The PDK used here is IHP SG13G2 with a modified .lib file: the timing, capacitance and power values were changed, while the .lef, .gds and wire RC files are unchanged. All results below are for the modified .lib, and differ from what the original PDK gives.

## config.mk

```make
export PLATFORM = ihp-sg13g2
export DESIGN_NAME = multi_cycle_ctrl_flat
export DESIGN_NICKNAME = d
export VERILOG_FILES = /design/src/rtl/mc_ctrl_pkg.sv /design/src/rtl/multi_cycle_ctrl_if.sv /design/src/rtl/mc_ctrl_decode.sv /design/src/rtl/multi_cycle_ctrl.sv /design/src/flat_wrapper.sv
export SDC_FILE = /design/constraint.sdc
export NUM_CORES = 1
export LEC_CHECK = 0
export BUFFER_PORTS_ARGS = -buffer_cell sg13g2_buf_4
export CAP_MARGIN = 20
export CORE_AREA = 30 30 93 96
export CTS_BUF_LIST = sg13g2_buf_2 sg13g2_buf_4 sg13g2_buf_8
export CTS_CLUSTER_SIZE = 5
export DETAILED_ROUTE_END_ITERATION = 8
export DIE_AREA = 0 0 123 126
export GPL_TIMING_DRIVEN = 0
export LIB_FILES = /design/modified/sg13g2_stdcell_typ_1p20V_25C.lib
export PLACE_DENSITY = 0.53
export SLEW_MARGIN = 25
export SYNTH_ARGS = -nofsm -noshare
export SYNTH_HDL_FRONTEND = slang
export SYNTH_SLANG_ARGS = --single-unit
export TNS_END_PERCENT = 100
```

## constraint.sdc

```tcl
create_clock -name clk -period 1.1 [get_ports clk]
set_input_delay 0.055 -clock clk [delete_from_list [all_inputs] [get_ports clk]]
set_output_delay 0.055 -clock clk [all_outputs]
set_load 0.1 [all_outputs]
```

## src/rtl/mc_ctrl_pkg.sv

```systemverilog
// Shared definitions for the multi-cycle MIPS main control FSM.
// Holds the state encoding, the supported opcodes, the ALUop codes handed
// to the ALU control decoder, and the packed control word produced by
// mc_ctrl_decode and gated by multi_cycle_ctrl.
package mc_ctrl_pkg;

  typedef enum logic [3:0] {
    S_FETCH    = 4'd0,
    S_DECODE   = 4'd1,
    S_MEMADR   = 4'd2,
    S_MEMRD    = 4'd3,
    S_MEMWB    = 4'd4,
    S_MEMWR    = 4'd5,
    S_EXEC     = 4'd6,
    S_RTYPE_WB = 4'd7,
    S_BRANCH   = 4'd8,
    S_JUMP     = 4'd9,
    S_ADDI_EX  = 4'd10,
    S_ADDI_WB  = 4'd11
  } state_t;

  localparam logic [5:0] OP_R    = 6'b000000;
  localparam logic [5:0] OP_LW   = 6'b100011;
  localparam logic [5:0] OP_SW   = 6'b101011;
  localparam logic [5:0] OP_BEQ  = 6'b000100;
  localparam logic [5:0] OP_J    = 6'b000010;
  localparam logic [5:0] OP_ADDI = 6'b001000;

  localparam logic [1:0] ALUOP_ADD  = 2'b00;
  localparam logic [1:0] ALUOP_SUB  = 2'b01;
  localparam logic [1:0] ALUOP_FUNC = 2'b10;

  // Raw per-state control word, before reset and mem_ready gating.
  typedef struct packed {
    logic       pc_write;
    logic       pc_write_cond;
    logic       iord;
    logic       mem_read;
    logic       mem_write;
    logic       ir_write;
    logic       memtoreg;
    logic       regdst;
    logic       reg_write;
    logic       alusrca;
    logic [1:0] alusrcb;
    logic [1:0] aluop;
    logic [1:0] pcsource;
    logic       instr_done;
  } ctrl_t;

  function automatic logic op_legal(input logic [5:0] op);
    return op inside {OP_R, OP_LW, OP_SW, OP_BEQ, OP_J, OP_ADDI};
  endfunction

endpackage

```

## src/rtl/multi_cycle_ctrl_if.sv

```systemverilog
// Control bundle between the main FSM and the multi-cycle datapath.
// master: the controller (reads Op/mem_ready, drives every enable/select).
// slave : the datapath/memory side (drives Op/mem_ready, reads controls).
// state is a debug view of the controller's current state.
interface multi_cycle_ctrl_if #(parameter int OPW = 6);
  logic [OPW-1:0] Op;
  logic           mem_ready;
  logic           PCWrite;
  logic           PCWriteCond;
  logic           IorD;
  logic           MemRead;
  logic           MemWrite;
  logic           IRWrite;
  logic           MemtoReg;
  logic           RegDst;
  logic           RegWrite;
  logic           ALUSrcA;
  logic [1:0]     ALUSrcB;
  logic [1:0]     ALUop;
  logic [1:0]     PCSource;
  logic           instr_done;
  logic           illegal_op;
  logic [3:0]     state;

  modport master (
    input  Op, mem_ready,
    output PCWrite, PCWriteCond, IorD, MemRead, MemWrite, IRWrite,
           MemtoReg, RegDst, RegWrite, ALUSrcA, ALUSrcB, ALUop, PCSource,
           instr_done, illegal_op, state
  );

  modport slave (
    output Op, mem_ready,
    input  PCWrite, PCWriteCond, IorD, MemRead, MemWrite, IRWrite,
           MemtoReg, RegDst, RegWrite, ALUSrcA, ALUSrcB, ALUop, PCSource,
           instr_done, illegal_op, state
  );
endinterface

```

## src/rtl/mc_ctrl_decode.sv

```systemverilog
// Combinational state-to-control-word decoder for the main control FSM.
// Ports: state (current FSM state) -> ctrl (raw Moore control word).
// mem_ready and reset gating are applied by the caller.
module mc_ctrl_decode
  import mc_ctrl_pkg::*;
(
  input  state_t state,
  output ctrl_t  ctrl
);

  always_comb begin
    ctrl = '0;
    case (state)
      S_FETCH: begin
        ctrl.mem_read = 1'b1;
        ctrl.ir_write = 1'b1;
        ctrl.pc_write = 1'b1;
        ctrl.alusrcb  = 2'b01;
        ctrl.aluop    = ALUOP_ADD;
      end
      S_DECODE: begin
        // Branch target is computed speculatively into ALUOut.
        ctrl.alusrcb = 2'b11;
        ctrl.aluop   = ALUOP_ADD;
      end
      S_MEMADR: begin
        ctrl.alusrca = 1'b1;
        ctrl.alusrcb = 2'b10;
        ctrl.aluop   = ALUOP_ADD;
      end
      S_MEMRD: begin
        ctrl.mem_read = 1'b1;
        ctrl.iord     = 1'b1;
      end
      S_MEMWB: begin
        ctrl.reg_write  = 1'b1;
        ctrl.memtoreg   = 1'b1;
        ctrl.instr_done = 1'b1;
      end
      S_MEMWR: begin
        ctrl.mem_write  = 1'b1;
        ctrl.iord       = 1'b1;
        ctrl.instr_done = 1'b1;
      end
      S_EXEC: begin
        ctrl.alusrca = 1'b1;
        ctrl.alusrcb = 2'b00;
        ctrl.aluop   = ALUOP_FUNC;
      end
      S_RTYPE_WB: begin
        ctrl.reg_write  = 1'b1;
        ctrl.regdst     = 1'b1;
        ctrl.instr_done = 1'b1;
      end
      S_BRANCH: begin
        ctrl.alusrca       = 1'b1;
        ctrl.alusrcb       = 2'b00;
        ctrl.aluop         = ALUOP_SUB;
        ctrl.pc_write_cond = 1'b1;
        ctrl.pcsource      = 2'b01;
        ctrl.instr_done    = 1'b1;
      end
      S_JUMP: begin
        ctrl.pc_write   = 1'b1;
        ctrl.pcsource   = 2'b10;
        ctrl.instr_done = 1'b1;
      end
      S_ADDI_EX: begin
        ctrl.alusrca = 1'b1;
        ctrl.alusrcb = 2'b10;
        ctrl.aluop   = ALUOP_ADD;
      end
      S_ADDI_WB: begin
        ctrl.reg_write  = 1'b1;
        ctrl.instr_done = 1'b1;
      end
      default: ctrl = '0;
    endcase
  end

endmodule

```

## src/rtl/multi_cycle_ctrl.sv

```systemverilog
// Main control FSM for the multi-cycle MIPS datapath.
// Ports: clk, rst_n (synchronous, active-low), bus (master modport):
//   Op/mem_ready in; PC/memory/IR/register-file enables, mux selects,
//   ALUop, instr_done, illegal_op and the debug state out.
// Holds the state register and next-state logic; per-state controls come
// from mc_ctrl_decode and are gated here by mem_ready and reset.
module multi_cycle_ctrl
  import mc_ctrl_pkg::*;
#(
  parameter int OPW = 6
) (
  input logic                clk,
  input logic                rst_n,
  multi_cycle_ctrl_if.master bus
);

  state_t         state_q, state_d;
  ctrl_t          raw, gated;
  logic           illegal;
  logic [OPW-1:0] op;
  logic           mr;

  assign op = bus.Op;
  assign mr = bus.mem_ready;

  mc_ctrl_decode u_decode (
    .state (state_q),
    .ctrl  (raw)
  );

  always_ff @(posedge clk) begin
    if (!rst_n) state_q <= S_FETCH;
    else        state_q <= state_d;
  end

  always_comb begin
    state_d = S_FETCH;
    case (state_q)
      S_FETCH:  state_d = mr ? S_DECODE : S_FETCH;
      S_DECODE: begin
        case (op)
          OP_LW, OP_SW: state_d = S_MEMADR;
          OP_R:         state_d = S_EXEC;
          OP_BEQ:       state_d = S_BRANCH;
          OP_J:         state_d = S_JUMP;
          OP_ADDI:      state_d = S_ADDI_EX;
          default:      state_d = S_FETCH;
        endcase
      end
      // The IR is held stable after fetch, so Op still selects LW vs SW here.
      S_MEMADR:   state_d = (op == OP_SW) ? S_MEMWR : S_MEMRD;
      S_MEMRD:    state_d = mr ? S_MEMWB : S_MEMRD;
      S_MEMWR:    state_d = mr ? S_FETCH : S_MEMWR;
      S_EXEC:     state_d = S_RTYPE_WB;
      S_ADDI_EX:  state_d = S_ADDI_WB;
      default:    state_d = S_FETCH;
    endcase
  end

  always_comb begin
    gated   = raw;
    illegal = 1'b0;
    // IR and PC only load on the cycle the fetch actually completes.
    if (state_q == S_FETCH) begin
      gated.ir_write = raw.ir_write & mr;
      gated.pc_write = raw.pc_write & mr;
    end
    // MemWrite stays up through the wait; the store retires on mem_ready.
    if (state_q == S_MEMWR) gated.instr_done = raw.instr_done & mr;
    if (state_q == S_DECODE && !op_legal(op)) begin
      illegal          = 1'b1;
      gated.instr_done = 1'b1;
    end
    // Reset suppresses every strobe, aborting any in-flight write-back.
    if (!rst_n) begin
      gated   = '0;
      illegal = 1'b0;
    end
  end

  assign bus.PCWrite     = gated.pc_write;
  assign bus.PCWriteCond = gated.pc_write_cond;
  assign bus.IorD        = gated.iord;
  assign bus.MemRead     = gated.mem_read;
  assign bus.MemWrite    = gated.mem_write;
  assign bus.IRWrite     = gated.ir_write;
  assign bus.MemtoReg    = gated.memtoreg;
  assign bus.RegDst      = gated.regdst;
  assign bus.RegWrite    = gated.reg_write;
  assign bus.ALUSrcA     = gated.alusrca;
  assign bus.ALUSrcB     = gated.alusrcb;
  assign bus.ALUop       = gated.aluop;
  assign bus.PCSource    = gated.pcsource;
  assign bus.instr_done  = gated.instr_done;
  assign bus.illegal_op  = illegal;
  assign bus.state       = rst_n ? state_q : S_FETCH;

endmodule

```

## src/flat_wrapper.sv

```systemverilog
// flat-port wrapper written by rule: the top's interface ports become plain ports
module multi_cycle_ctrl_flat import mc_ctrl_pkg::*;
#(
  parameter int OPW = 6
)
  (clk, rst_n, bus_Op, bus_mem_ready, bus_PCWrite, bus_PCWriteCond, bus_IorD, bus_MemRead, bus_MemWrite, bus_IRWrite, bus_MemtoReg, bus_RegDst, bus_RegWrite, bus_ALUSrcA, bus_ALUSrcB, bus_ALUop, bus_PCSource, bus_instr_done, bus_illegal_op, bus_state);
  multi_cycle_ctrl_if #(.OPW(OPW)) bus_i ();
  input logic clk;
  input logic rst_n;
  input wire logic [$bits(bus_i.Op)-1:0] bus_Op;
  input wire logic [$bits(bus_i.mem_ready)-1:0] bus_mem_ready;
  output wire logic [$bits(bus_i.PCWrite)-1:0] bus_PCWrite;
  output wire logic [$bits(bus_i.PCWriteCond)-1:0] bus_PCWriteCond;
  output wire logic [$bits(bus_i.IorD)-1:0] bus_IorD;
  output wire logic [$bits(bus_i.MemRead)-1:0] bus_MemRead;
  output wire logic [$bits(bus_i.MemWrite)-1:0] bus_MemWrite;
  output wire logic [$bits(bus_i.IRWrite)-1:0] bus_IRWrite;
  output wire logic [$bits(bus_i.MemtoReg)-1:0] bus_MemtoReg;
  output wire logic [$bits(bus_i.RegDst)-1:0] bus_RegDst;
  output wire logic [$bits(bus_i.RegWrite)-1:0] bus_RegWrite;
  output wire logic [$bits(bus_i.ALUSrcA)-1:0] bus_ALUSrcA;
  output wire logic [$bits(bus_i.ALUSrcB)-1:0] bus_ALUSrcB;
  output wire logic [$bits(bus_i.ALUop)-1:0] bus_ALUop;
  output wire logic [$bits(bus_i.PCSource)-1:0] bus_PCSource;
  output wire logic [$bits(bus_i.instr_done)-1:0] bus_instr_done;
  output wire logic [$bits(bus_i.illegal_op)-1:0] bus_illegal_op;
  output wire logic [$bits(bus_i.state)-1:0] bus_state;
  assign bus_i.Op = bus_Op;
  assign bus_i.mem_ready = bus_mem_ready;
  assign bus_PCWrite = bus_i.PCWrite;
  assign bus_PCWriteCond = bus_i.PCWriteCond;
  assign bus_IorD = bus_i.IorD;
  assign bus_MemRead = bus_i.MemRead;
  assign bus_MemWrite = bus_i.MemWrite;
  assign bus_IRWrite = bus_i.IRWrite;
  assign bus_MemtoReg = bus_i.MemtoReg;
  assign bus_RegDst = bus_i.RegDst;
  assign bus_RegWrite = bus_i.RegWrite;
  assign bus_ALUSrcA = bus_i.ALUSrcA;
  assign bus_ALUSrcB = bus_i.ALUSrcB;
  assign bus_ALUop = bus_i.ALUop;
  assign bus_PCSource = bus_i.PCSource;
  assign bus_instr_done = bus_i.instr_done;
  assign bus_illegal_op = bus_i.illegal_op;
  assign bus_state = bus_i.state;
  multi_cycle_ctrl #(.OPW(OPW)) u_core (.clk(clk), .rst_n(rst_n), .bus(bus_i));
endmodule
```

## ihp-sg13g2_excerpts/config.mk

```make
# Some lines of ihp-sg13g2/config.mk
# The design's config.mk overrides what is set with ?=.
export DONT_USE_CELLS += \
sg13g2_lgcp_1 \
sg13g2_sighold \
sg13g2_slgcp_1 \
sg13g2_dfrbp_2
export MIN_ROUTING_LAYER    ?= Metal2
export MAX_ROUTING_LAYER    ?= Metal5
```

## ihp-sg13g2_excerpts/tech.lef

```lef
# Some lines of ihp-sg13g2/lef/sg13g2_tech.lef
LAYER Metal1
  TYPE ROUTING ;
  DIRECTION HORIZONTAL ;
  PITCH 0.42 ;
  WIDTH 0.16 ;
END Metal1
LAYER Metal2
  TYPE ROUTING ;
  DIRECTION VERTICAL ;
  PITCH 0.48 ;
  WIDTH 0.20 ;
END Metal2
LAYER Metal3
  TYPE ROUTING ;
  DIRECTION HORIZONTAL ;
  PITCH 0.42 ;
  WIDTH 0.20 ;
END Metal3
LAYER Metal4
  TYPE ROUTING ;
  DIRECTION VERTICAL ;
  PITCH 0.48 ;
  WIDTH 0.20 ;
END Metal4
LAYER Metal5
  TYPE ROUTING ;
  DIRECTION HORIZONTAL ;
  PITCH 0.42 ;
  WIDTH 0.20 ;
END Metal5
# Some lines of ihp-sg13g2/lef/sg13g2_stdcell.lef
SITE CoreSite
  CLASS CORE ;
  SIZE 0.48 BY 3.78 ;
END CoreSite
```

## ihp-sg13g2_excerpts/setRC.tcl

```tcl
# Some lines of ihp-sg13g2/setRC.tcl
# kohm/um and pF/um, for estimates until the routed wires are extracted.
set_layer_rc -layer Metal2 -resistance 2.53519E-03 -capacitance 1.69121E-04
set_layer_rc -layer Metal3 -resistance 1.54329E-03 -capacitance 1.82832E-04
set_layer_rc -layer Metal4 -resistance 6.31424E-04 -capacitance 1.66454E-04
set_layer_rc -layer Metal5 -resistance 6.84051E-04 -capacitance 8.57431E-05
set_wire_rc -signal -resistance 2.07259E-03 -capacitance 1.73072E-04
set_wire_rc -clock -resistance 2.48603E-03 -capacitance 1.44812E-04
```

## ihp-sg13g2_excerpts/modified/cells.lib

```liberty
/* Modified .lib (not the original IHP SG13G2 values) */
/* An excerpt, not the whole library; the values are the modified ones that the flow read. It holds,
   for a selection of cell families, the type with the most total area after synthesis of the first
   run. Some cells of the worst setup path after synthesis of the first run are included. Some of
   that path's arcs have their delay table, with only the index points near the path's slews and
   loads. Further tables are examples, with their first few index points only. Other cells,
   attributes and tables are omitted. */
/* /design/modified/sg13g2_stdcell_typ_1p20V_25C.lib (modified) */
library (sg13g2_stdcell_typ_1p20V_25C) {
  delay_model : table_lookup;
  capacitive_load_unit (1,pf);
  leakage_power_unit : "1pW";
  time_unit : "1ns";
  voltage_unit : "1V";
  nom_voltage : 1.2;
  power_lut_template (POWER_7x7ds1) {
    variable_1 : input_transition_time;
    variable_2 : total_output_net_capacitance;
  }
  lu_table_template (TIMING_DELAY_7x7ds1) {
    variable_1 : input_net_transition;
    variable_2 : total_output_net_capacitance;
  }
  power_lut_template (passive_POWER_7x1ds1) {
    variable_1 : input_transition_time;
  }
  cell (sg13g2_a21oi_1) {
    area : 9.072;
    cell_leakage_power : 62.9624;
    pin (Y) {
      direction : "output";
      function : "!((A1*A2)+B1)";
      timing () {
        related_pin : "A1";
        timing_sense : negative_unate;
        timing_type : combinational;
        cell_rise (TIMING_DELAY_7x7ds1) {
          index_1 ("0.0186, 0.0966, 0.174");
          index_2 ("0.001, 0.0234, 0.039");
          values ( \
            "0.0426883, 0.16262, 0.24455", \
            "0.0661095, 0.192157, 0.274473", \
            "0.0789303, 0.216991, 0.300355" \
          );
        }
      }
      internal_power () {
        related_pin : "B1";
        rise_power (POWER_7x7ds1) {
          index_1 ("0.0186, 0.0966, 0.174");
          index_2 ("0.001, 0.0234, 0.039");
          values ( \
            "0.00158744, 0.00190417, 0.00187495", \
            "0.00154536, 0.00172801, 0.00176201", \
            "0.00165437, 0.00167382, 0.00171594" \
          );
        }
      }
    }
    pin (A1) {
      direction : "input";
      capacitance : 0.00217002;
    }
    pin (A2) {
      direction : "input";
      capacitance : 0.00219563;
    }
    pin (B1) {
      direction : "input";
      capacitance : 0.00207237;
    }
  }
  cell (sg13g2_and2_1) {
    area : 9.072;
    cell_leakage_power : 82.566;
    pin (X) {
      direction : "output";
      function : "(A*B)";
      timing () {
        related_pin : "A";
        timing_sense : positive_unate;
        timing_type : combinational;
        cell_rise (TIMING_DELAY_7x7ds1) {
          index_1 ("0.0186, 0.0966, 0.174");
          index_2 ("0.001, 0.0234, 0.039");
          values ( \
            "0.0391155, 0.0796984, 0.105483", \
            "0.0581074, 0.0992645, 0.125004", \
            "0.0705705, 0.112215, 0.138088" \
          );
        }
      }
    }
    pin (A) {
      direction : "input";
      capacitance : 0.00188149;
    }
    pin (B) {
      direction : "input";
      capacitance : 0.00187673;
    }
  }
  cell (sg13g2_buf_1) {
    area : 7.2576;
    pin (X) {
      direction : "output";
      function : "A";
      timing () {
        related_pin : "A";
        timing_sense : positive_unate;
        timing_type : combinational;
        cell_rise (TIMING_DELAY_7x7ds1) {
          index_1 ("0.6408, 1.263");
          index_2 ("0.039, 0.0648, 0.108");
          values ( \
            "0.157743, 0.196364, 0.26094", \
            "0.19343, 0.231742, 0.296406" \
          );
        }
        cell_fall (TIMING_DELAY_7x7ds1) {
          index_1 ("0.0186, 0.0966, 0.174");
          index_2 ("0.001, 0.0234, 0.039");
          values ( \
            "0.0284571, 0.0582611, 0.077098", \
            "0.0461599, 0.0767534, 0.0956259", \
            "0.0569273, 0.0882706, 0.107202" \
          );
        }
      }
    }
    pin (A) {
      direction : "input";
      capacitance : 0.00235393;
    }
  }
  cell (sg13g2_buf_16) {
    area : 45.36;
    cell_leakage_power : 928.211;
    pin (X) {
      direction : "output";
      function : "A";
    }
    pin (A) {
      direction : "input";
      capacitance : 0.0177319;
    }
  }
  cell (sg13g2_dfrbpq_1) {
    area : 48.9888;
    cell_leakage_power : 459.464;
    pin (Q) {
      direction : "output";
      function : "IQ";
      timing () {
        related_pin : "CLK";
        timing_sense : non_unate;
        timing_type : rising_edge;
        cell_fall (TIMING_DELAY_7x7ds1) {
          index_1 ("0.0186, 0.0966");
          index_2 ("0.001, 0.0234");
          values ( \
            "0.120342, 0.163112", \
            "0.149677, 0.192545" \
          );
        }
      }
    }
    pin (CLK) {
      direction : "input";
      capacitance : 0.00304665;
      internal_power () {
        rise_power (passive_POWER_7x1ds1) {
          index_1 ("0.0186, 0.0966, 0.174");
          values ( \
            "0.0114887, 0.0110869, 0.0111144" \
          );
        }
      }
    }
    pin (D) {
      direction : "input";
      capacitance : 0.00156158;
    }
    pin (RESET_B) {
      direction : "input";
      capacitance : 0.00559533;
    }
    ff (IQ,IQN) {
      clear : "RESET_B'";
      clocked_on : "CLK";
      next_state : "D";
    }
  }
  cell (sg13g2_inv_1) {
    area : 5.4432;
    cell_leakage_power : 51.6626;
    pin (Y) {
      direction : "output";
      function : "!(A)";
      timing () {
        related_pin : "A";
        timing_sense : negative_unate;
        timing_type : combinational;
        cell_rise (TIMING_DELAY_7x7ds1) {
          index_1 ("0.0186, 0.0966, 0.174");
          index_2 ("0.001, 0.0234, 0.039");
          values ( \
            "0.0162461, 0.0670686, 0.101228", \
            "0.0314684, 0.100629, 0.13615", \
            "0.0390728, 0.127214, 0.166877" \
          );
        }
      }
    }
    pin (A) {
      direction : "input";
      capacitance : 0.00309685;
    }
  }
  cell (sg13g2_mux2_1) {
    area : 18.144;
    cell_leakage_power : 145.34;
    pin (X) {
      direction : "output";
      function : "(!S*A0)+(S*A1)";
      timing () {
        related_pin : "A0";
        timing_sense : positive_unate;
        timing_type : combinational;
        cell_rise (TIMING_DELAY_7x7ds1) {
          index_1 ("0.0186, 0.0966");
          index_2 ("0.001, 0.0234");
          values ( \
            "0.0528785, 0.100146", \
            "0.0766482, 0.124138" \
          );
        }
      }
    }
    pin (A0) {
      direction : "input";
      capacitance : 0.00294738;
    }
    pin (A1) {
      direction : "input";
      capacitance : 0.00305769;
    }
    pin (S) {
      direction : "input";
      capacitance : 0.00535333;
    }
  }
  cell (sg13g2_nand2b_1) {
    area : 9.072;
    cell_leakage_power : 93.8911;
    pin (Y) {
      direction : "output";
      function : "!(!A_N*B)";
      timing () {
        related_pin : "A_N";
        timing_sense : positive_unate;
        timing_type : combinational;
        cell_fall (TIMING_DELAY_7x7ds1) {
          index_1 ("0.0186, 0.0966, 0.174");
          index_2 ("0.001, 0.0234, 0.039");
          values ( \
            "0.0338312, 0.0856904, 0.120293", \
            "0.0512234, 0.103403, 0.138089", \
            "0.0620136, 0.114354, 0.149041" \
          );
        }
      }
    }
    pin (A_N) {
      direction : "input";
      capacitance : 0.00181617;
    }
    pin (B) {
      direction : "input";
      capacitance : 0.00245055;
    }
  }
  cell (sg13g2_nor2_1) {
    area : 7.2576;
    cell_leakage_power : 69.6557;
    pin (Y) {
      direction : "output";
      function : "!(A+B)";
      internal_power () {
        related_pin : "B";
        rise_power (POWER_7x7ds1) {
          index_1 ("0.0186, 0.0966");
          index_2 ("0.001, 0.0234");
          values ( \
            "0.0021685, 0.0025741", \
            "0.00208752, 0.0023282" \
          );
        }
      }
    }
    pin (A) {
      direction : "input";
      capacitance : 0.00304068;
    }
    pin (B) {
      direction : "input";
      capacitance : 0.00291906;
    }
  }
  cell (sg13g2_nor3_1) {
    area : 9.072;
    pin (Y) {
      direction : "output";
      function : "!(A+B+C)";
      timing () {
        related_pin : "C";
        timing_sense : negative_unate;
        timing_type : combinational;
        cell_rise (TIMING_DELAY_7x7ds1) {
          index_1 ("0.0186, 0.0966");
          index_2 ("0.0648, 0.108, 0.18");
          values ( \
            "0.352304, 0.567377, 0.926107", \
            "0.36973, 0.585629, 0.943863" \
          );
        }
      }
    }
    pin (A) {
      direction : "input";
      capacitance : 0.00301098;
    }
    pin (B) {
      direction : "input";
      capacitance : 0.00302226;
    }
    pin (C) {
      direction : "input";
      capacitance : 0.00289876;
    }
  }
  cell (sg13g2_o21ai_1) {
    area : 9.072;
    cell_leakage_power : 140.57;
    pin (Y) {
      direction : "output";
      function : "!((A1+A2)*B1)";
      timing () {
        related_pin : "A1";
        timing_sense : negative_unate;
        timing_type : combinational;
        cell_rise (TIMING_DELAY_7x7ds1) {
          index_1 ("0.0186, 0.0966, 0.174");
          index_2 ("0.001, 0.0234");
          values ( \
            "0.0421101, 0.140885", \
            "0.0600694, 0.1613", \
            "0.0717469, 0.178772" \
          );
        }
      }
    }
    pin (A1) {
      direction : "input";
      capacitance : 0.00367499;
    }
    pin (A2) {
      direction : "input";
      capacitance : 0.00364125;
    }
    pin (B1) {
      direction : "input";
      capacitance : 0.0034985;
    }
  }
  cell (sg13g2_or2_1) {
    area : 9.072;
    cell_leakage_power : 99.9586;
    pin (X) {
      direction : "output";
      function : "(A+B)";
      timing () {
        related_pin : "A";
        timing_sense : positive_unate;
        timing_type : combinational;
        cell_rise (TIMING_DELAY_7x7ds1) {
          index_1 ("0.0186, 0.0966");
          index_2 ("0.001, 0.0234");
          values ( \
            "0.0377657, 0.0819685", \
            "0.0626654, 0.107219" \
          );
        }
      }
    }
    pin (A) {
      direction : "input";
      capacitance : 0.00209844;
    }
    pin (B) {
      direction : "input";
      capacitance : 0.00195255;
    }
  }
  cell (sg13g2_tiehi) {
    area : 7.2576;
    cell_leakage_power : 47.0335;
    pin (L_HI) {
      direction : "output";
      function : "1";
    }
  }
  cell (sg13g2_xnor2_1) {
    area : 14.5152;
    cell_leakage_power : 112.965;
    pin (Y) {
      direction : "output";
      function : "!(A^B)";
      timing () {
        related_pin : "A";
        timing_sense : non_unate;
        timing_type : combinational;
        cell_rise (TIMING_DELAY_7x7ds1) {
          index_1 ("0.0186, 0.0966");
          index_2 ("0.001, 0.0234");
          values ( \
            "0.0462367, 0.158453", \
            "0.0696471, 0.185796" \
          );
        }
      }
    }
    pin (A) {
      direction : "input";
      capacitance : 0.00477852;
    }
    pin (B) {
      direction : "input";
      capacitance : 0.00432506;
    }
  }
}
```

# results with the modified .lib
Word level (Yosys, flattened, before mapping) --
Cells that the tools add are included.
Cells by class: add/subtract/negate cells 0, multiply operators 0, divide/modulo/power cells 0, magnitude comparators 0, equal/unequal tests 16, shift-type cells 0, mux-type cells 27, bitwise operators 3, reductions and logical operators 13
Operator list (number):
- $pmux W4 S5 | 2
- $pmux W4 S7 | 1
- $mux W1 | 18
- $mux W17 | 1
- $eq A4 B3 Y1 const B | 4
- $eq A4 B4 Y1 const B | 4
- $eq A6 B6 Y1 const B | 2
- $reduce_or A2 Y1 | 5
- $mux W3 | 3
- $eq A4 B2 Y1 const B | 2
- $eq A6 B2 Y1 const B | 1
- $eq A6 B3 Y1 const B | 1
- $eq A6 B4 Y1 const B | 1
- $logic_not A6 Y1 | 1
- $reduce_bool A6 Y1 | 1
- $reduce_or A6 Y1 | 1
- $eq A4 B1 Y1 const B | 1
- $logic_not A4 Y1 | 1
- $mux W4 | 1
- $pmux W2 S2 | 1
- $reduce_or A4 Y1 | 1
- $and A1 B1 Y1 | 3
- $reduce_or A3 Y1 | 1
- $logic_and A1 B1 Y1 | 1
- $logic_not A1 Y1 | 1
Word-level totals: register bits after elaboration 4, latch bits 0, bits in writable memories 0, ROM bits 0, input port bits 9, word-level logic and storage cells 60, memories kept 0

Depth between registers and ports, before layout --
Gate-level depths: netlist of the first run.
depth after elaboration 7, depth in mapped cells 6, gate-level depth less buffers 5

Hierarchy --
From an unflattened synthesis of the first run, not the netlist that was laid out.
Second synthesis, totals: cell total of the unflattened synthesis 128, area, all modules 1391.6 um^2
By module, submodules not included:
- multi_cycle_ctrl | instances 1, cells each 93, area each 1001.5 um^2, sequential area each 196.0 um^2
- mc_ctrl_decode | instances 1, cells each 35, area each 390.1 um^2, sequential area each 0.0 um^2

Worst setup path before layout of the first run --
OpenSTA, ideal clock, no wires.
kind register -> output, start register u_core.state_q[0], end output port bus_ALUop[0], arrival 1.068 ns, data required time 1.045 ns, path slack -0.023 ns, cell stages (with the launch flop) 5, path buffers 2, cells stage by stage dfrbpq_1 buf_1 nand2b_1 nor3_1 buf_1
On the way: cells in the longest elaborated chain, start to end 4, elaborated cells between the ends (all ways) 9
RTL lines:
- start: declaration | RTL line multi_cycle_ctrl.sv:17 | state_t state_q, state_d;
- start signal: assignment | RTL line multi_cycle_ctrl.sv:33 | else state_q <= state_d;
- $eq A4 B2 Y1 or $eq A4 B4 Y1 (tied branches) | RTL line mc_ctrl_decode.sv:13 | case (state)
- $reduce_or A2 Y1 (no line)
- $pmux W4 S5 (*) | RTL line mc_ctrl_decode.sv:13
- $mux W17 (*) | RTL line multi_cycle_ctrl.sv:75 | if (!rst_n) begin
- end: declaration | RTL line flat_wrapper.sv:23 | output wire logic [$bits(bus_i.ALUop)-1:0] bus_ALUop;
Every way passes the cells marked *; elsewhere a longest branch is shown, timed or not.

Worst setup path in the final report of the first run --
start register u_core.state_q[2], end output port bus_instr_done
On the way: cells in the longest elaborated chain, start to end 7, elaborated cells between the ends (all ways) 14
RTL lines:
- $eq A4 B4 Y1 (tied with other cells) | RTL line mc_ctrl_decode.sv:13
- $reduce_or A6 Y1 (no line)
- $mux W1 | RTL line mc_ctrl_decode.sv:13
- $and A1 B1 Y1 | RTL line multi_cycle_ctrl.sv:69 | if (state_q == S_MEMWR) gated.instr_done = raw.instr_done & mr;
- $mux W1 | RTL line multi_cycle_ctrl.sv:69
- $mux W1 (*) | RTL line multi_cycle_ctrl.sv:70 | if (state_q == S_DECODE && !op_legal(op)) begin
- $mux W17 (*) | RTL line multi_cycle_ctrl.sv:75
- end: declaration | RTL line flat_wrapper.sv:25 | output wire logic [$bits(bus_i.instr_done)-1:0] bus_instr_done;
Marks and branches as above.

Use of the excerpt's cells after synthesis of the first run --
Cells by type:
- dfrbpq_1 | number 4, area 196.0 um^2
- nor2_1 | number 19, area 137.9 um^2
- a21oi_1 | number 8, area 72.6 um^2
- nor3_1 | number 8, area 72.6 um^2
- nand2b_1 | number 7, area 63.5 um^2
- o21ai_1 | number 6, area 54.4 um^2
- buf_16 | number 1, area 45.4 um^2
- inv_1 | number 7, area 38.1 um^2
- buf_1 | number 5, area 36.3 um^2
- xnor2_1 | number 2, area 29.0 um^2
- or2_1 | number 3, area 27.2 um^2
- mux2_1 | number 1, area 18.1 um^2
- and2_1 | number 1, area 9.1 um^2
- tiehi | number 1, area 7.3 um^2
- types not in the excerpt (13) | number 28, area 322.9 um^2
- all cells | number 101, area 1130.3 um^2

Worst setup path after synthesis of the first run, arc by arc --
OpenSTA, ideal clock, no wires.
Start of the path: kind register -> output, launch clock arrival 0.0000 ns
Arcs:
- dfrbpq_1 | arc CLK -> Q, transitions rise -> fall, slew at the input 0.0000 ns, load 0.0114 pF, arc delay 0.1332 ns
- buf_1 | arc A -> X, transitions fall -> fall, slew at the input 0.0345 ns, load 0.0225 pF, arc delay 0.0609 ns
- nand2b_1 | arc A_N -> Y, transitions fall -> fall, slew at the input 0.0418 ns, load 0.0109 pF, arc delay 0.0621 ns
- nor3_1 | arc C -> Y, transitions fall -> rise, slew at the input 0.0414 ns, load 0.1048 pF, arc delay 0.5566 ns
- buf_1 | arc A -> X, transitions rise -> rise, slew at the input 0.7432 ns, load 0.1000 pF, arc delay 0.2548 ns
At the end point: arrival 1.0675 ns, data required time 1.0450 ns, path slack -0.0225 ns

# results with the modified .lib
==> results of run 1 <==
layout make-up:
cell class,count,area [um2],area share (%)
tie,4,29.03,1.758
clock buffer,3,27.22,1.648
multi-input combinational,83,814.7,49.34
timing repair buffer,34,464.5,28.13
inverter,7,38.10,2.308
buffer,6,81.65,4.945
sequential,4,196.0,11.87
report_power, final:
part           internal [mW]  switching [mW]
logic                 0.0410           0.106
registers              0.209         0.00202
clock network         0.0341          0.0348
total                  0.284           0.143
worst max path at each step:
stage                                            start             end  slack, ns  cells past startpoint
final                     u_core.state_q[2]$_SDFF_PN0_  bus_instr_done       0.27                      7
after detailed placement  u_core.state_q[2]$_SDFF_PN0_  bus_instr_done       0.34                      7
after global placement    u_core.state_q[3]$_SDFF_PN0_  bus_instr_done       0.42                      5
after floorplan           u_core.state_q[2]$_SDFF_PN0_  bus_instr_done       0.03                      5
after CTS                 u_core.state_q[2]$_SDFF_PN0_  bus_instr_done       0.26                      7
after global routing      u_core.state_q[2]$_SDFF_PN0_  bus_instr_done       0.22                      7
synth_stat cells (2+ instances only):
| library cell | instances |
|---|---|
| buf_1 | 5 |
| xnor2_1 | 2 |
| nor4_2 | 2 |
| inv_1 | 7 |
| nand3_1 | 5 |
| a21oi_2 | 2 |
| or2_1 | 3 |
| a22oi_1 | 2 |
| nor2b_1 | 2 |
| nand2_1 | 4 |
| a21oi_1 | 8 |
| nor2_1 | 19 |
| nand2b_1 | 7 |
| nand4_1 | 4 |
| dfrbpq_1 | 4 |
| nor3_1 | 8 |
| a21o_1 | 2 |
| o21ai_1 | 6 |
metrics by stage:
| step | hold WS (ns) | cell area, um2 | utilization, % |
|---|---|---|---|
| floorplan | 0.1321 | 1159 | - |
| global placement | 0.1877 | 1595 | 39.77 |
| detailed placement | 0.1890 | 1624 | 40.50 |
| CTS | 0.1147 | 1651 | 41.18 |
| global route | 0.1157 | 1651 | 41.18 |
| finish | 0.1148 | 1651 | 41.18 |
metal layers:
layer	global-route usage (%)	routed length, um	vias up
Metal5	0	0	-
Metal3	4.750	1503	6
Metal2	7.529	1865	356
Metal1	-	-	427
Metal4	0	31	0
cells by family (layout without fill, tap and decap cells):
family | Yosys count | count (layout)
compound gates | 20 | 20
xor+xnor | 2 | 2
buf+inv | 13 | 50
flops | 4 | 4
mux | 1 | 1
other cells | 1 | 4
simple gates | 60 | 60
placed cells by master, fill, tap and decap left out, drive strengths merged:
master  netlist  final
nand2b        8      8
xnor2         2      2
nor4          3      3
mux2          1      1
and2          1      1
buf           6     43
nand3b        1      1
nor2         19     19
a21oi        10     10
nand4         4      4
nor2b         2      2
nand2         4      4
tiehi         1      4
o21ai         6      6
nor3          9      9
a22oi         2      2
or2           3      3
dfrbpq        4      4
a21o          2      2
nand3         5      5
or3           1      1
inv           7      7
critical path, cell delays in order (launching register included):
cell and delay [ns]:
dfrbpq_1 0.15, buf_16 0.04, buf_1 0.07, or2_1 0.09, or3_1 0.12, nor4_2 0.10
nand2b_1 0.05, buf_4 0.08
==> flow_metrics.py, run 1 <==
metrics = {
    "status": {
        "status": "completed",
    },
    "clock_network": {
        "path_clk_slew_ns": 0.02,
        "cts.sinks": 4,
        "cts_resized": 0,
        "h-tree-depth": 1,
        "hold_buffers": 0,
        "cts_tree": "built",
        "cts_buffers": 3,
        "clock_latency_ns": 0.07,
        "post-cts-setup-buffer-count": 0,
        "cts-root-buf": "buf_2",
        "clock_path_buffers": 2,
    },
    "logic_synthesis": {
        "netlist_area_um2": 1130,
        "synth_xor_area_share_pct": 2.568,
        "muxShareOfSynthArea_pct": 1.605,
        "synth_flop_cell": "dfrbpq_1",
        "synth_top_area_cell": "dfrbpq_1",
        "ys_warn_count": 1,
        "yosys-top-cells-area": "dfrbpq_1, nor2_1, a21oi_1",
        "synth-compound-area-share_pct": 17.97,
        "yosys.cell_types.count": 27,
        "synthCells": 101,
        "synth_top_area_share_pct": 17.34,
        "synth_comb_area_leader": "simple AND/OR/NAND/NOR gates",
        "synth-seq-area-share_pct": 17.34,
        "synth-simple-area-share_pct": 49.28,
        "syn_area_per_cell_um2": 11.19,
        "ys_seq_elements": 4,
    },
    "final_layout": {
        "antenna_cells": 0,
        "fin_cells": 141,
        "final_nets": 152,
        "fillerInstances": 283,
        "regMostFlops": "u_core.state_q",
        "reg_top3": "u_core.state_q (4)",
        "largest_reg_flops": 4,
        "drive_gt1_share_pct": 29.08,
        "synthToLayoutAreaGrowth_pct": 46.07,
    },
    "drt": {
        "wire_per_inst_um": 24.11,
        "ant_nets": 0,
        "via_per_inst": 5.596,
        "vias": 789,
        "totalWireLength_um": 3400,
        "drt-initial-drc-count": 65,
        "dr.pass1.iters": 4,
        "drc": 0,
    },
    "hold_path": {
        "worstHoldPathType": "input port to flop",
        "hold_path_depth": 3,
        "holdCritStartpoint": "bus_Op[1]",
        "holdPathEnd": "u_core.state_q[0]$_SDFF_PN0_",
    },
    "placed_design": {
        "place.gp.congestion": 0.5187,
        "dpl_worst_slack_ns": 0.3373,
        "hpwlAfterDp_um": 2980,
        "numPortBuffers": 30,
        "dp_cells": 138,
    },
    "timing": {
        "tightest_slew_ns": 0.1378,
        "fanout_violations": 0,
        "rsz0062_at_grt": "no",
        "slew_viol_final": 0,
        "min_period_ns": 0.8323,
        "hold_violations": 0,
        "fin_worst_skew_ns": 0.0001847,
        "setup_slack_ns": 0.2677,
        "slew_headroom_pct": 94.50,
        "finalSetupTns_ns": 0,
        "finalCritPeriodShare_pct": 75.66,
        "fmax_ghz": 1.202,
        "setup_violations": 0,
    },
    "run": {
        "cap_violations": 0,
    },
    "critical_path": {
        "rr_endpoint": "u_core.state_q[1]$_SDFF_PN0_",
        "arrival_ns": 0.78,
        "cp.required_ns": 1.04,
        "criticalPathCategory": "flop to output port",
        "critPathLaunchType": "flop",
        "worst_setup_path_end_kind": "output port",
        "path_max_fanout": 8,
        "reg2reg_from": "u_core.state_q[2]$_SDFF_PN0_",
        "r2r.worst_path.cells": 7,
        "rrSetupSlack_ns": 0.37,
    },
    "power": {
        "power.leakage_nw": 122.6,
        "total_power_mw": 0.4274,
        "peakVddDrop_v": 0.001959,
        "p_per_area_nw_per_um2": 258.8,
    },
    "global_routing": {
        "antenna_found_initial": 0,
        "grt_pass1_wl_um": 5313,
        "grt_max_degree": 9,
        "first_global_vias": 838,
        "grt.overflow.total": 0,
        "grtUsageTotal_pct": 2.983,
    },
    "floorplanning": {
        "io-pin-count": 31,
        "die_y_um": 126,
        "core_um2": 4010,
        "start_util_pct": 28.19,
        "dieArea_um2": 15500,
        "die_x_um": 123,
        "rows": 17,
        "n_tap_cell": 0,
    },
}
Power figures use the tool's default switching activity.
==> inputs of run 2 (changes only) <==
- ABC_AREA: unset -> 1
- clock period: 1.1 -> 0.85 ns (I/O delays scaled with it)
# results with the modified .lib
==> run 2 against run 1 <==
Compared with the run above: non-clock buffer count shrank 8; combinational power is 27% higher; count of clock-buffer cells in the layout is 1 higher; wire length shrank 7.2%; critical path depth is 1 lower; critical path type unchanged.
==> flow_metrics.py, run 2 <==
metrics = {
    "floorplanning": {
        "rows": 17,
        "die_x_um": 123,
        "start_util_pct": 27.83,
        "die_y_um": 126,
        "dieArea_um2": 15500,
        "core_um2": 4010,
        "n_tap_cell": 0,
        "io-pin-count": 31,
    },
    "final_layout": {
        "fillerInstances": 274,
        "antenna_cells": 0,
        "layout_common_cells": "buf_4, nand2_1, nor2_2",
        "ff_latch_area_um2": 199.6,
        "drive_gt1_share_pct": 46.67,
        "reg_top3": "u_core.state_q (4)",
        "layout_commonest_cell": "buf_4",
        "synthToLayoutAreaGrowth_pct": 49.92,
        "final_nets": 160,
        "multi_input_area_um2": 827.4,
        "fin_cells": 150,
        "largest_reg_flops": 4,
        "regMostFlops": "u_core.state_q",
        "finish.instance_area_um2": 1673,
    },
    "global_routing": {
        "first_global_vias": 832,
        "grt_pass1_wl_um": 5083,
        "antenna_found_initial": 0,
        "grt.overflow.total": 0,
        "grt_max_degree": 8,
        "grtUsageTotal_pct": 2.861,
    },
    "clock_network": {
        "cts-root-buf": "buf_2",
        "cts.sinks": 4,
        "hold_buffers": 0,
        "clock_latency_ns": 0.07,
        "h-tree-depth": 1,
        "clock_path_buffers": 2,
        "post-cts-setup-buffer-count": 0,
        "cts_buffers": 3,
        "cts_resized": 0,
        "cts_tree": "built",
        "path_clk_slew_ns": 0.02,
    },
    "logic_synthesis": {
        "synthTopCellsByCount": "nand2_1, nor2_1, nand3_1",
        "ys_warn_count": 1,
        "syn_area_per_cell_um2": 9.875,
        "synth_top_area_cell": "dfrbpq_1",
        "synth-seq-area-share_pct": 17.56,
        "ys_seq_elements": 4,
        "yosys.cell_types.count": 20,
        "synth.most_common_cell": "nand2_1",
        "netlist_area_um2": 1116,
        "yosys-top-cells-area": "dfrbpq_1, nand2_1, nor2_1",
        "synth_top_area_share_pct": 17.56,
        "synth_flop_cell": "dfrbpq_1",
        "synthCells": 113,
    },
    "hold_path": {
        "hold_path_depth": 5,
        "worstHoldPathType": "input port to flop",
    },
    "placed_design": {
        "hpwlAfterDp_um": 2812,
        "dp_cells": 146,
        "place.gp.congestion": 0.5306,
        "place_area_um2": 1637,
        "numPortBuffers": 30,
    },
    "critical_path": {
        "cp.required_ns": 0.81,
        "critPathLaunchType": "flop",
        "criticalPathCategory": "flop to output port",
        "path_max_fanout": 7,
        "arrival_ns": 0.61,
        "r2r.worst_path.cells": 5,
        "worst_setup_path_end_kind": "output port",
    },
    "timing": {
        "fanout_violations": 0,
        "fmax_ghz": 1.528,
        "slew_headroom_pct": 93.79,
        "fin_worst_skew_ns": 0.002513,
        "slew_viol_final": 0,
        "tightest_slew_ns": 0.1558,
        "min_period_ns": 0.6544,
        "rsz0062_at_grt": "no",
        "finalCritPeriodShare_pct": 76.99,
        "hold_violations": 0,
        "setup_violations": 0,
    },
    "power": {
        "peakVddDrop_v": 0.01496,
        "p_per_area_nw_per_um2": 342.5,
        "power.leakage_nw": 125.8,
    },
    "drt": {
        "totalWireLength_um": 3154,
        "dr.pass1.iters": 4,
        "ant_nets": 0,
        "drc": 0,
        "wl_metal4_um": 0,
        "via_per_inst": 5.007,
        "wire_per_inst_um": 21.03,
        "wl_metal2_um": 1532,
        "vias": 751,
        "top_layer_used": "Metal3",
        "dr_wl_metal3_um": 1622,
        "drt-initial-drc-count": 26,
    },
    "run": {
        "cap_violations": 0,
    },
    "status": {
        "status": "completed",
    },
}
[run 2: kinds of logic (layout without fill, tap and decap cells)]
kind of cell    count (synthesis)  count (layout)  synth area share (%)
simple gates                   88              88                 68.46
buf+inv                        17              51                 10.73
flops                           4               4                 17.56
compound gates                  3               3                 2.598
other cells                     1               4                0.6504
[run 2: final timing paths]
path / slack (ns) / start / endpoint
max: 0.20 / u_core.state_q[0]$_SDFF_PN0_ / bus_instr_done
min: 0.14 / rst_n / u_core.state_q[1]$_SDFF_PN0_
max reg2reg: 0.29 / u_core.state_q[0]$_SDFF_PN0_ / u_core.state_q[2]$_SDFF_PN0_
min reg2reg: 0.29 / u_core.state_q[2]$_SDFF_PN0_ / u_core.state_q[3]$_SDFF_PN0_
[run 2: final cells by class]
type / count / share of cell area [%]
sequential: 4 / 11.93
tie: 4 / 1.735
timing repair buffer: 30 / 26.03
inverter: 15 / 7.809
buffer: 2 / 0.8677
multi-input combinational: 91 / 49.46
clock buffer: 4 / 2.169
[run 2: power by group]
part	internal (mW)	total (mW)	switching (mW)
Sequential	0.272	0.278	0.00673
Clock	0.0586	0.108	0.0491
Combinational	0.0530	0.187	0.134
Total	0.383	0.573	0.190
[run 2: critical path, stage by stage, from the launching register on]
cell	delay (ns)
dfrbpq_1	0.23
nand2_2	0.08
nor2_2	0.04
nand3_1	0.04
nor2_2	0.03
nand2b_1	0.04
buf_4	0.08
[run 2: per-stage QoR]
stage | power [mW] | TNS (ns) | hold WS, ns | utilization, % | setup slack [ns]
final | 0.5730 | 0 | 0.1386 | 41.72 | 0.1956
after global routing | 0.6101 | 0 | 0.1525 | 41.72 | 0.1451
after CTS | 0.5804 | 0 | 0.1415 | 41.72 | 0.1791
after detailed placement | 0.4691 | 0 | 0.2165 | 40.81 | 0.2603
after global placement | 0.4689 | 0 | 0.2180 | 40.81 | 0.2613
after floorplan | 0.4131 | -0.1119 | 0.1536 | - | -0.07188
[run 2: layer usage]
metal	up-vias	GRT usage, %
Metal1	418	-
Metal3	0	5.313
Metal5	-	0
Metal4	0	0
Metal2	333	6.215
